File: src/rtl/axi4lite_led_test_regs.sv
// AXI4-Lite register block (8-bit address, 16-bit data) that drives the LED and the
// 8-bit FPGA test bus, with a prescaled blink generator and a tick-driven test counter.
module axi4lite_led_test_regs #(
    parameter logic [15:0] ID_VALUE = 16'hF1D5,
    parameter int unsigned PRESCALE = 200
) (
    input  logic        i_CLK,
    input  logic        i_RESET,
    input  logic [7:0]  iv_S_AWADDR,
    input  logic        i_S_AWVALID,
    output logic        o_S_AWREADY,
    input  logic [15:0] iv_S_WDATA,
    input  logic [1:0]  iv_S_WSTRB,
    input  logic        i_S_WVALID,
    output logic        o_S_WREADY,
    output logic [1:0]  ov_S_BRESP,
    output logic        o_S_BVALID,
    input  logic        i_S_BREADY,
    input  logic [7:0]  iv_S_ARADDR,
    input  logic        i_S_ARVALID,
    output logic        o_S_ARREADY,
    output logic [15:0] ov_S_RDATA,
    output logic [1:0]  ov_S_RRESP,
    output logic        o_S_RVALID,
    input  logic        i_S_RREADY,
    output logic [7:0]  ov_FPGA_TEST,
    output logic        o_LED
);
    localparam logic [15:0] PRESC_MAX = 16'(PRESCALE - 1);

    typedef enum logic { W_IDLE = 1'b0, W_RESP = 1'b1 } w_state_e;
    typedef enum logic { R_IDLE = 1'b0, R_DATA = 1'b1 } r_state_e;

    function automatic logic [15:0] merge_strb(input logic [15:0] old_v,
                                               input logic [15:0] new_v,
                                               input logic [1:0]  strb);
        merge_strb = {strb[1] ? new_v[15:8] : old_v[15:8],
                      strb[0] ? new_v[7:0]  : old_v[7:0]};
    endfunction

    w_state_e    w_state_q;
    r_state_e    r_state_q;
    logic        awready_q, wready_q, bvalid_q, arready_q, rvalid_q;
    logic [1:0]  bresp_q, rresp_q;
    logic [15:0] rdata_q;
    logic [2:0]  ctrl_q;
    logic [15:0] blink_div_q, scratch_q, presc_q, blink_cnt_q;
    logic [7:0]  test_q, tcnt_q, test_out_q;
    logic        led_q;

    logic        wr_fire_s, tick_s, blink_clr_s, unused_s;
    logic [6:0]  wr_idx_s, rd_idx_s;
    logic [1:0]  wr_resp_s, rd_resp_s;
    logic [15:0] rd_data_s;

    assign wr_idx_s  = iv_S_AWADDR[7:1];
    assign rd_idx_s  = iv_S_ARADDR[7:1];
    assign wr_fire_s = (w_state_q == W_IDLE) && i_S_AWVALID && i_S_WVALID;
    assign wr_resp_s = (wr_idx_s <= 7'd4) ? 2'b00 : 2'b10;
    assign tick_s    = (presc_q == PRESC_MAX);
    assign unused_s  = ^{iv_S_AWADDR[0], iv_S_ARADDR[0]};
    // Blink phase restarts on any BLINK_DIV write or when BLINK is newly enabled
    assign blink_clr_s = wr_fire_s && ((wr_idx_s == 7'd2) ||
                         ((wr_idx_s == 7'd1) && iv_S_WSTRB[0] && iv_S_WDATA[1] && !ctrl_q[1]));

    // Read data/response mux over the current (pre-write) register values
    always_comb begin
        rd_data_s = 16'h0000;
        rd_resp_s = 2'b00;
        case (rd_idx_s)
            7'd0:    rd_data_s = ID_VALUE;
            7'd1:    rd_data_s = {13'h0000, ctrl_q};
            7'd2:    rd_data_s = blink_div_q;
            7'd3:    rd_data_s = {8'h00, test_q};
            7'd4:    rd_data_s = scratch_q;
            default: rd_resp_s = 2'b10;
        endcase
    end

    // Write channel FSM: accept AW+W together, then hold B until BREADY
    always_ff @(posedge i_CLK or posedge i_RESET) begin
        if (i_RESET) begin
            w_state_q <= W_IDLE;
            awready_q <= 1'b0;
            wready_q  <= 1'b0;
            bvalid_q  <= 1'b0;
            bresp_q   <= 2'b00;
        end else begin
            case (w_state_q)
                W_IDLE: begin
                    bvalid_q  <= 1'b0;
                    awready_q <= wr_fire_s;
                    wready_q  <= wr_fire_s;
                    if (wr_fire_s) begin
                        bresp_q   <= wr_resp_s;
                        w_state_q <= W_RESP;
                    end
                end
                W_RESP: begin
                    awready_q <= 1'b0;
                    wready_q  <= 1'b0;
                    if (bvalid_q && i_S_BREADY) begin
                        bvalid_q  <= 1'b0;
                        w_state_q <= W_IDLE;
                    end else begin
                        bvalid_q <= 1'b1;
                    end
                end
                default: w_state_q <= W_IDLE;
            endcase
        end
    end

    // Register file updates on the accept edge, byte-masked by WSTRB
    always_ff @(posedge i_CLK or posedge i_RESET) begin
        if (i_RESET) begin
            ctrl_q      <= 3'b000;
            blink_div_q <= 16'h0000;
            test_q      <= 8'h00;
            scratch_q   <= 16'h0000;
        end else if (wr_fire_s) begin
            case (wr_idx_s)
                7'd1:    if (iv_S_WSTRB[0]) ctrl_q <= iv_S_WDATA[2:0];
                7'd2:    blink_div_q <= merge_strb(blink_div_q, iv_S_WDATA, iv_S_WSTRB);
                7'd3:    if (iv_S_WSTRB[0]) test_q <= iv_S_WDATA[7:0];
                7'd4:    scratch_q <= merge_strb(scratch_q, iv_S_WDATA, iv_S_WSTRB);
                default: scratch_q <= scratch_q;
            endcase
        end
    end

    // Read channel FSM, independent of the write side
    always_ff @(posedge i_CLK or posedge i_RESET) begin
        if (i_RESET) begin
            r_state_q <= R_IDLE;
            arready_q <= 1'b0;
            rvalid_q  <= 1'b0;
            rdata_q   <= 16'h0000;
            rresp_q   <= 2'b00;
        end else begin
            case (r_state_q)
                R_IDLE: begin
                    rvalid_q  <= 1'b0;
                    arready_q <= i_S_ARVALID;
                    if (i_S_ARVALID) begin
                        rdata_q   <= rd_data_s;
                        rresp_q   <= rd_resp_s;
                        r_state_q <= R_DATA;
                    end
                end
                R_DATA: begin
                    arready_q <= 1'b0;
                    if (rvalid_q && i_S_RREADY) begin
                        rvalid_q  <= 1'b0;
                        r_state_q <= R_IDLE;
                    end else begin
                        rvalid_q <= 1'b1;
                    end
                end
                default: r_state_q <= R_IDLE;
            endcase
        end
    end

    // Free-running prescaler producing a one-cycle tick every PRESCALE clocks
    always_ff @(posedge i_CLK or posedge i_RESET) begin
        if (i_RESET) presc_q <= 16'h0000;
        else         presc_q <= tick_s ? 16'h0000 : presc_q + 16'h0001;
    end

    // LED: off, steady on, or toggling every BLINK_DIV+1 ticks
    always_ff @(posedge i_CLK or posedge i_RESET) begin
        if (i_RESET) begin
            blink_cnt_q <= 16'h0000;
            led_q       <= 1'b0;
        end else begin
            if (blink_clr_s)
                blink_cnt_q <= 16'h0000;
            else if (ctrl_q[0] && ctrl_q[1] && tick_s)
                blink_cnt_q <= (blink_cnt_q == blink_div_q) ? 16'h0000 : blink_cnt_q + 16'h0001;

            if (!ctrl_q[0])
                led_q <= 1'b0;
            else if (!ctrl_q[1])
                led_q <= 1'b1;
            else if (!blink_clr_s && tick_s && (blink_cnt_q == blink_div_q))
                led_q <= ~led_q;
        end
    end

    // Test bus: static TEST byte, or a tick counter that holds while disabled
    always_ff @(posedge i_CLK or posedge i_RESET) begin
        if (i_RESET) begin
            tcnt_q     <= 8'h00;
            test_out_q <= 8'h00;
        end else begin
            if (ctrl_q[2] && tick_s) tcnt_q <= tcnt_q + 8'h01;
            test_out_q <= ctrl_q[2] ? tcnt_q : test_q;
        end
    end

    assign o_S_AWREADY  = awready_q;
    assign o_S_WREADY   = wready_q;
    assign o_S_BVALID   = bvalid_q;
    assign ov_S_BRESP   = bresp_q;
    assign o_S_ARREADY  = arready_q;
    assign o_S_RVALID   = rvalid_q;
    assign ov_S_RDATA   = rdata_q;
    assign ov_S_RRESP   = rresp_q;
    assign o_LED        = led_q;
    assign ov_FPGA_TEST = test_out_q;
endmodule

File: config.mk
export PLATFORM = asap7
export DESIGN_NAME = axi4lite_led_test_regs
export DESIGN_NICKNAME = d
export VERILOG_FILES = /design/src/rtl/axi4lite_led_test_regs.sv
export SDC_FILE = /design/constraint.sdc
export NUM_CORES = 1
export LEC_CHECK = 0
export BUFFER_PORTS_ARGS = -buffer_cell BUFx2_ASAP7_75t_R
export CORE_MARGIN = 1.5
export CORE_UTILIZATION = 45
export CORNER = BC
export DETAILED_ROUTE_END_ITERATION = 10
export MAX_ROUTING_LAYER = M5
export PLACE_DENSITY = 0.73
export SLEW_MARGIN = 10
export SYNTH_ARGS = -nofsm -noshare
export SYNTH_HDL_FRONTEND = slang
export SYNTH_SLANG_ARGS = --single-unit
export TNS_END_PERCENT = 1
File: constraint.sdc
# times in ps, capacitances in fF
create_clock -name i_CLK -period 270 [get_ports i_CLK]
set_input_delay 40.5 -clock i_CLK [delete_from_list [all_inputs] [get_ports i_CLK]]
set_output_delay 40.5 -clock i_CLK [all_outputs]
set_load 2 [all_outputs]
==> results of run 1 <==
[state kept, by name, indices dropped and copies added (netlist names)]
signal	flops
w_state_q	1
o_S_WREADY	1
scratch_q	16
o_S_BVALID	1
o_S_ARREADY	1
test_q	8
blink_cnt_q	16
ctrl_q	3
tcnt_q	8
ov_S_RRESP	1
r_state_q	1
ov_FPGA_TEST	8
blink_div_q	16
ov_S_BRESP	1
ov_S_RDATA	16
o_LED	1
o_S_RVALID	1
presc_q	16
[worst max path at each step]
stage | to | depth (start not counted) | slack [ps]
floorplan | blink_cnt_q[0]$_DFFE_PP0P_ | 1 | 15
global placement | presc_q[15]$_DFF_PP0_ | 6 | 33
detailed placement | blink_cnt_q[7]$_DFFE_PP0P_ | 6 | 31
CTS | blink_cnt_q[7]$_DFFE_PP0P_ | 6 | 28
global route | blink_cnt_q[7]$_DFFE_PP0P_ | 6 | 19
finish | blink_cnt_q[7]$_DFFE_PP0P_ | 6 | 27
[layer usage]
layer  vias up  track usage, %
M4          42            2.58
M3         360            13.5
M1        2166               -
M6           0               -
M5           0            1.67
M2        3206            17.3
M7           -               -
[cells in the final DEF, fill, tap and decap left out, types with 12 or more instances in the layout]
master / n
DFFASRHQNx1: 116
TIEHIx1: 116
BUFx2: 91
INVx1: 68
NAND2x1: 62
OA21x2: 62
XOR2x2: 23
OR3x1: 20
OAI21x1: 19
AOI21x1: 17
BUFx10: 16
OR4x1: 14
OR2x2: 14
AO21x1: 13
NOR2x1: 12
BUFx3: 12
[kinds of logic (layout without fill, tap and decap cells)]
group,after synthesis,in the layout,synth area share (%)
compound gates,142,142,18.7
xor+xnor,31,31,5.86
buf+inv,91,204,5.57
flops,116,116,51.7
other cells,2,118,0.103
simple gates,164,164,18.0
[area by class of cell]
class,instances,area share (%)
Sequential cell,116,42.0
Multi-Input combinational cell,337,34.6
Timing Repair Buffer,104,7.54
Clock buffer,26,4.95
Tie cell,118,4.92
Inverter,69,2.89
Tap cell,100,2.78
Clock inverter,5,0.362
[what timing repair did]
| action | CTS | global route |
|---|---|---|
| hold buffers | 20 | 0 |
| gates resized for setup | 0 | 0 |
| hold endpoints to repair | 46 | 0 |
[cell usage after synthesis (11+ instances only)]
cell / number
OA21x2: 62
OAI21x1: 19
OR2x2: 14
AND2x2: 11
OR4x1: 14
NOR2x1: 12
XOR2x2: 23
AOI21x1: 17
BUFx2: 18
AO21x1: 13
INVx1: 69
NAND2x1: 62
DFFASRHQNx1: 116
OR3x1: 20
[report_power, final]
part | internal, mW | switching (mW) | total (mW) | leakage (nW)
Combinational | 0.158 | 0.180 | 0.338 | 37.4
Sequential | 0.606 | 0.0548 | 0.661 | 13.4
Clock | 0.544 | 0.271 | 0.815 | 5.19
[worst max-delay path, stage by stage (launching register included)]
cell,delay (ps)
DFFASRHQNx1,50
AND4x1,25
AND5x1,32
NAND2x1,22
OAI21x1,47
AND5x1,36
AO21x1,13
==> impl_summary.txt, run 1 <==
----------------------------------------------------
[Setup path]
  Startpoint Class ... flop
  Startpoint of the most critical setup path ... presc_q[15]$_DFF_PP0_
  Data required time of the critical path ... 315 ps
  Launch point of the worst reg-to-reg path ... presc_q[15]$_DFF_PP0_
  Data arrival time at the worst-slack endpoint ... 288 ps
  Largest fanout of any net on the critical path ... 13
  Capturing element type of the critical path ... flop
  Register-to-Register Path Depth ... 6
  R2r endpoint ... blink_cnt_q[7]$_DFFE_PP0P_
  Classification of the worst setup path ... flop to flop
  Register-to-register path setup slack ... 27 ps

[Clocking]
  Htree depth ... 4
  Clock tree from TritonCTS ... done
  Number of buffers inserted during clock tree synthesis ... 17
  Post-CTS setup buffer count ... 0
  Total number of clock tree sinks ... about 120
  Worst skew pair latency ... 61 ps
  Clock root buffer master ... BUFx4
  Clk slew on worst S/H paths ... 10 ps
  Maximum clock path buffer count ... 2

[Drt]
  Post-route M2 wirelength ... 653 um
  Post-DR vias/cell ... 6.60
  # DRC ... 0
  Routed WL per cell ... 1.88 um
  Initial DRC count ... 138
  Number of search-and-repair iterations in the first detailed-routing pass ... 4
  Highest metal layer with signal wires ... M5
  M4 wire len ... 165 um
  M3 routed wirelength ... roughly 800 um
  Detailed Route WL ... 1640 um
  Routed vias ... 5774
  Post-route ant nets ... 0

[GRT]
  Overflow after GRT ... 0
  Vias in the first global route ... around 5300
  Largest net degree at the start of global routing ... 38
  Wire length of the first global-routing pass ... 2640 um
  GRT Overall Usage ... 9.30%

[Placement]
  Area post-placement ... around 98 um2
  HPWL after detailed placement ... 1220 um
  Pre-CTS setup slack ... 30.5 ps
  Placer congestion estimate ... around 0.6
  Count of buffers from port buffering ... 70
  # placed instances ... 824

[Timing]
  Count of endpoints failing setup in the final report ... 0
  Final clock period utilization by the worst path ... 90.0%
  Final hold vios ... 0
  Post-route clock skew ... 3.49 ps
  Fin Setup TNS ... 0 ps
  Worst max-slew margin expressed relative to the limit ... just over 60%
  Post-route setup slack ... 26.9 ps
  Final-report max-slew violation count ... 0
  Final-layout worst hold slack ... 3.16 ps
  Clock period minus final worst setup slack ... 243 ps
  Least-Margin Pin Slew ... about 120 ps
  Highest achievable clock rate ... 4110 MHz
  RSZ-0062 raised after global routing ... false

[Final layout]
  Antenna diode instance count ... 0
  Nets@finish ... between 800 and 900
  Non-filler cells in the finished layout ... 875
  Layout area overhead ... 23.2%
  Layout Cell Area excl Fill ... between 100 and 150 um2
  Area taken by multi-input logic gates ... 36.3 um2
  Number of inserted filler cells in the final layout ... roughly 870
  Reg area ... 44.0 um2
  Proportion of layout cells with a drive suffix above 1 ... between 30% and 40%
  Finished Core Util ... 56.6%

[Floorplanning]
  DIE AREA ... between 200 and 300 um2
  Number of top-level pins ... 75
  Rows ... 50
  Floorplan Core Area ... about 190 um2
  Width of the chip ... 16.7 um
  Die Y ... ~17 um
  Effective utilization at floorplan ... between 40% and 50%

[Yosys]
  Mapped cell area ... approximately 85 um2
  Fraction of registers with async set/reset ... 100%
  Area contributors post-synth ... DFFASRHQNx1 52%, OA21x2 7.4%, NAND2x1 6.4%
  Library cell with the largest summed area after synthesis ... DFFASRHQNx1
  Yosys Warn Count ... 1
  Flip-flop and latch count after synthesis ... 116
  Mean area per synthesized cell ... 0.156 um2
  Synth cell types ... 34
  Gate count after technology mapping ... approximately 550
  Post-synthesis sequential area ratio ... between 50% and 60%
  Area share of the largest cell type after synthesis ... approximately half
  Top FF cell, synth ... DFFASRHQNx1

[Power and ir drop]
  Leakage power of the design ... about 56 nW
  Power density cells ... around 17000 nW/um2
  Final total power ... between 1.5 and 2 mW
  Worst ir drop on vdd ... 5.74 mV

[Outcome]
  Status ... completed

[Run]
  Max-Cap Viols ... 0

[Worst hold path]
  Path type of the worst min-delay path ... primary input to asynchronous set/reset pin

----------------------------------------------------
Power figures use the tool's default switching activity.
==> run 2, diff against run 1 <==
PLACE_DENSITY = 0.65   (was 0.73)
==> impl_summary.txt, run 2 (synthesis results as in run 1) <==
----------------------------------------------------
[Drt]
  Number of search-and-repair iterations in the first detailed-routing pass ... 3
  Post-DR vias/cell ... 6.47
  Routed WL per cell ... 1.90 um
  Initial DRC count ... 145
  # DRC ... 0
  Post-route ant nets ... 0
  Detailed Route WL ... around 1700 um
  Routed vias ... 5698

[Final layout]
  Antenna diode instance count ... 0
  Proportion of layout cells with a drive suffix above 1 ... 36.2%
  Nets@finish ... 809
  Layout area overhead ... 23.6%
  Top library cells by usage in the layout, fill and taps aside ... 116 x DFFASRHQNx1, 116 x TIEHIx1, 92 x BUFx2
  Layout Cell Area excl Fill ... between 100 and 150 um2

[Floorplanning]
  DIE AREA ... 280 um2
  Rows ... 50
  Die Y ... 16.7 um
  Number of top-level pins ... 75
  Effective utilization at floorplan ... 45.9%
  Floorplan Core Area ... 185 um2
  Width of the chip ... 16.7 um

[GRT]
  Vias in the first global route ... 5351
  Wire length of the first global-routing pass ... 2690 um
  GRT Overall Usage ... about a tenth
  Largest net degree at the start of global routing ... 38
  Overflow after GRT ... 0

[Power and ir drop]
  Leakage power of the design ... 56.4 nW
  Final total power ... roughly 1.8 mW
  Worst ir drop on vdd ... 5.08 mV
  Power density cells ... around 17000 nW/um2

[Setup path]
  Data required time of the critical path ... approximately 320 ps
  Register-to-register path setup slack ... 23 ps
  R2r endpoint ... blink_cnt_q[7]$_DFFE_PP0P_
  Capturing element type of the critical path ... flop
  Launch point of the worst reg-to-reg path ... presc_q[14]$_DFF_PP0_
  Worst-path cell with the longest stage delay ... DFFASRHQNx1
  Classification of the worst setup path ... flop to flop
  Cell Chain, Critical Path ... AND4x1 -> AND5x1 -> NAND2x1 -> OAI21x1 -> AND5x1 -> AO21x1
  Critical path's most frequent cell ... AND5x1
  Largest fanout of any net on the critical path ... 13
  Startpoint Class ... flop
  Register-to-Register Path Depth ... 6
  Data arrival time at the worst-slack endpoint ... slightly below 300 ps
  CP max stage delay ... 51 ps

[Timing]
  Final clock period utilization by the worst path ... 91.5%
  Fin Setup TNS ... 0 ps
  RSZ-0062 raised after global routing ... false
  Worst max-slew margin expressed relative to the limit ... 58.8%
  Final-report max-slew violation count ... 0
  Post-route clock skew ... 5.03 ps
  Least-Margin Pin Slew ... 132 ps
  Final hold vios ... 0
  Count of endpoints failing setup in the final report ... 0
  Highest achievable clock rate ... 4050 MHz
  Post-route setup slack ... roughly 23 ps
  Clock period minus final worst setup slack ... 247 ps

[Worst hold path]
  Worst min-delay path endpoint ... o_S_WREADY$_DFF_PP0_
  Hold path startpoint ... i_S_AWVALID
  Path type of the worst min-delay path ... primary input to flop
  Cell depth of the worst hold path ... 3

[Placement]
  Placer congestion estimate ... between 0.5 and 0.6
  Count of buffers from port buffering ... 70
  HPWL after detailed placement ... 1250 um
  Pre-CTS setup slack ... 29.5 ps
  Area post-placement ... 98.2 um2

[Clocking]
  Clock tree from TritonCTS ... done
  Clk slew on worst S/H paths ... between 10 and 15 ps
  Total number of clock tree sinks ... 116
  Worst skew pair latency ... about 63 ps
  Number of buffers inserted during clock tree synthesis ... 17
  Maximum clock path buffer count ... 2
  Clock root buffer master ... BUFx4
  Htree depth ... 4

[Run]
  Max-Cap Viols ... 0

[Outcome]
  Status ... completed

----------------------------------------------------
## run 2: cell count changes in the layout (fill, tap and decap cells not counted)
cell,before,now
BUFx12,6,4
BUFx2,91,92
BUFx3,12,18
BUFx6f,2,1
BUFx8,2,4
INVx3,4,3
INVx4,1,2
## run 2: worst max-delay path by stage
stage                           from                    endpoint  slack (ps)  depth (start not counted)
5_1_grt        presc_q[14]$_DFF_PP0_  blink_cnt_q[7]$_DFFE_PP0P_          15                          6
6_report       presc_q[14]$_DFF_PP0_  blink_cnt_q[7]$_DFFE_PP0P_          23                          6
3_3_place_gp   presc_q[15]$_DFF_PP0_       tcnt_q[7]$_DFFE_PP0P_          32                          6
4_1_cts        presc_q[14]$_DFF_PP0_  blink_cnt_q[7]$_DFFE_PP0P_          25                          6
2_1_floorplan                i_RESET  blink_cnt_q[0]$_DFFE_PP0P_          15                          1
3_5_place_dp   presc_q[14]$_DFF_PP0_  blink_cnt_q[7]$_DFFE_PP0P_          29                          6
## run 2: critical path: cells and delay by family, from the launching register on
kind | cells | cell delay (ps)
simple gates | 4 | 115
compound gates | 2 | 59
flops | 1 | 51
## run 2: per-layer routing
layer / share of wire, % / wire (um) / GRT usage, %
M2: 42 / 704 / 17.8
M3: 47 / 790 / 13.9
M7: 0 / 0 / -
M4: 8.1 / 135 / 2.66
M6: 0 / 0 / -
M5: 2.5 / 41 / 2.18
## run 2: repair_timing
| item | in CTS | in global routing |
|---|---|---|
| setup endpoints to repair | 0 | 0 |
| endpoints found under the hold margin | 46 | 0 |
| hold buffers | 20 | 0 |
| setup buffers | 0 | 0 |
| resized for setup | 0 | 0 |
## run 2: power breakdown
part | switching (mW) | internal, mW | total [mW]
registers | 0.0548 | 0.606 | 0.661
clock network | 0.271 | 0.533 | 0.804
logic | 0.181 | 0.158 | 0.339
total | 0.507 | 1.30 | 1.80
## run 2: per-stage QoR
stage | std cells | hold WS [ps] | util, %
after floorplan | 662 | 36.9 | -
after global placement | 829 | 38.3 | 53.0
after detailed placement | 829 | 38.6 | 53.0
after CTS | 881 | 3.10 | 56.8
after global routing | 881 | 2.79 | 56.8
final | 881 | 4.38 | 56.8
## run 2: cell type report
class	instances	area, um2
Clock buffer	27	5.15
Clock inverter	5	0.394
Fill cell	928	80.0
Inverter	69	3.03
Multi-Input combinational cell	337	36.3
Sequential cell	116	44.0
Tap cell	100	2.92
Tie cell	118	5.16
Timing Repair Buffer	109	8.28
==> run 3, diff against run 2 <==
CTS_BUF_LIST = BUFx4_ASAP7_75t_R   (was unset)
==> impl_summary.txt, run 3 (synthesis results as in run 1) <==
----------------------------------------------------
[Drt]
  M4 wire len ... 140 um
  Routed WL per cell ... about 1.9 um
  # DRC ... 0
  Routed vias ... 5707
  M3 routed wirelength ... 788 um
  Detailed Route WL ... 1670 um
  Post-route ant nets ... 0
  Post-route M2 wirelength ... 691 um
  Initial DRC count ... 140
  Post-DR vias/cell ... 6.51
  Number of search-and-repair iterations in the first detailed-routing pass ... 3

[Setup path]
  Data required time of the critical path ... 309 ps
  Startpoint of the most critical setup path ... presc_q[14]$_DFF_PP0_
  Register-to-Register Path Depth ... 6
  Classification of the worst setup path ... flop to flop
  Capturing element type of the critical path ... flop
  Startpoint Class ... flop
  Largest fanout of any net on the critical path ... 13
  Data arrival time at the worst-slack endpoint ... ~290 ps
  Launch point of the worst reg-to-reg path ... presc_q[14]$_DFF_PP0_
  Register-to-register path setup slack ... 23 ps
  R2r endpoint ... blink_cnt_q[7]$_DFFE_PP0P_

[Placement]
  HPWL after detailed placement ... 1250 um
  Pre-CTS setup slack ... about 30 ps
  Count of buffers from port buffering ... 70
  Placer congestion estimate ... 0.587
  # placed instances ... 829

[Clocking]
  Maximum clock path buffer count ... 2
  Number of instances resized during post-cts repair ... 0
  Number of buffers inserted during clock tree synthesis ... 17
  Clock root buffer master ... BUFx4
  Total number of clock tree sinks ... 116
  Hold_buf cts ... 9
  Post-CTS setup buffer count ... 0
  Htree depth ... 4
  Clk slew on worst S/H paths ... 16 ps
  Worst skew pair latency ... about 54 ps
  Clock tree from TritonCTS ... done

[Final layout]
  Area taken by multi-input logic gates ... 36.3 um2
  Reg area ... 44.0 um2
  Nets@finish ... between 800 and 900
  Antenna diode instance count ... 0
  Non-filler cells in the finished layout ... ~880
  Proportion of layout cells with a drive suffix above 1 ... 35.8%
  Layout area overhead ... 20.0%
  Top library cells by usage in the layout, fill and taps aside ... 116 x DFFASRHQNx1, 116 x TIEHIx1, 85 x BUFx2
  Number of inserted filler cells in the final layout ... 945
  Finished Core Util ... a little under three fifths

[Timing]
  Fin Setup TNS ... 0 ps
  Final hold vios ... 0
  Post-route clock skew ... 4.03 ps
  Final-report max-slew violation count ... 0
  Worst max-slew margin expressed relative to the limit ... 58.9%
  RSZ-0062 raised after global routing ... false
  Least-Margin Pin Slew ... 132 ps
  Highest achievable clock rate ... 4050 MHz
  Count of endpoints failing setup in the final report ... 0
  Final clock period utilization by the worst path ... between 90 and 100%
  Post-route setup slack ... 23.2 ps
  Clock period minus final worst setup slack ... 247 ps

[Worst hold path]
  Path type of the worst min-delay path ... primary input to flop
  Cell depth of the worst hold path ... 2
  Hold path startpoint ... iv_S_WDATA[5]
  Worst min-delay path endpoint ... test_q[5]$_DFFE_PP0P_

[Floorplanning]
  Die Y ... 16.7 um
  DIE AREA ... 280 um2
  Width of the chip ... about 17 um
  Effective utilization at floorplan ... 45.9%
  Floorplan Core Area ... 185 um2
  Rows ... 50
  Number of top-level pins ... 75

[GRT]
  Largest net degree at the start of global routing ... 38
  Overflow after GRT ... 0
  Wire length of the first global-routing pass ... 2660 um
  Vias in the first global route ... 5287
  GRT Overall Usage ... 9.56%

[Power and ir drop]
  Final total power ... 1.43 mW
  Leakage power of the design ... 53.0 nW
  Worst ir drop on vdd ... 4.71 mV
  Power density cells ... about 14000 nW/um2

[Outcome]
  Status ... completed

[Run]
  Max-Cap Viols ... 0

----------------------------------------------------
run 3: cell count changes in the layout (fill, tap and decap cells not counted), sizes merged:
cell | previous run | this run
INV | 74 | 82
BUF | 136 | 123
run 3: worst max-delay path, cell delays in order (launching register included):
cell and delay (ps):
DFFASRHQNx1 53, AND4x1 24, AND5x1 32, NAND2x1 22
OAI21x1 47, AND5x1 36, AO21x1 12
run 3: worst max-delay path by stage:
stage                                      end  slack (ps)
finish              blink_cnt_q[7]$_DFFE_PP0P_          23
global route        blink_cnt_q[7]$_DFFE_PP0P_          15
CTS                 blink_cnt_q[7]$_DFFE_PP0P_          25
detailed placement  blink_cnt_q[7]$_DFFE_PP0P_          29
global placement         tcnt_q[7]$_DFFE_PP0P_          32
floorplan           blink_cnt_q[0]$_DFFE_PP0P_          15
run 3: per-layer routing:
layer	part of all wire [%]	vias to the layer above	global-route usage, %
M4	8.4	36	2.48
M5	2.9	0	2.48
M7	0	-	-
M1	-	2168	-
M3	47	292	13.7
M6	0	0	-
M2	41	3211	17.5
run 3: final cells by class:
type	instances	area share, %
well taps	100	2.86
inverters	69	2.97
multi-input cells	337	35.5
flip-flops and latches	116	43.1
repair buffers	104	7.76
tie cells	118	5.06
clock buffers	19	1.90
clock inverters	13	0.843
run 3: power breakdown:
group / switching (mW) / internal (mW) / total [mW]
Sequential: 0.0546 / 0.603 / 0.658
Combinational: 0.181 / 0.157 / 0.338
Clock: 0.246 / 0.185 / 0.431
run 3: stage by stage:
step	cell area, um2	hold WS, ps
2_1_floorplan	90.1	36.9
3_3_place_gp	98.2	38.3
3_5_place_dp	98.2	38.6
4_1_cts	102	0.671
5_1_grt	102	0.753
6_report	102	4.23
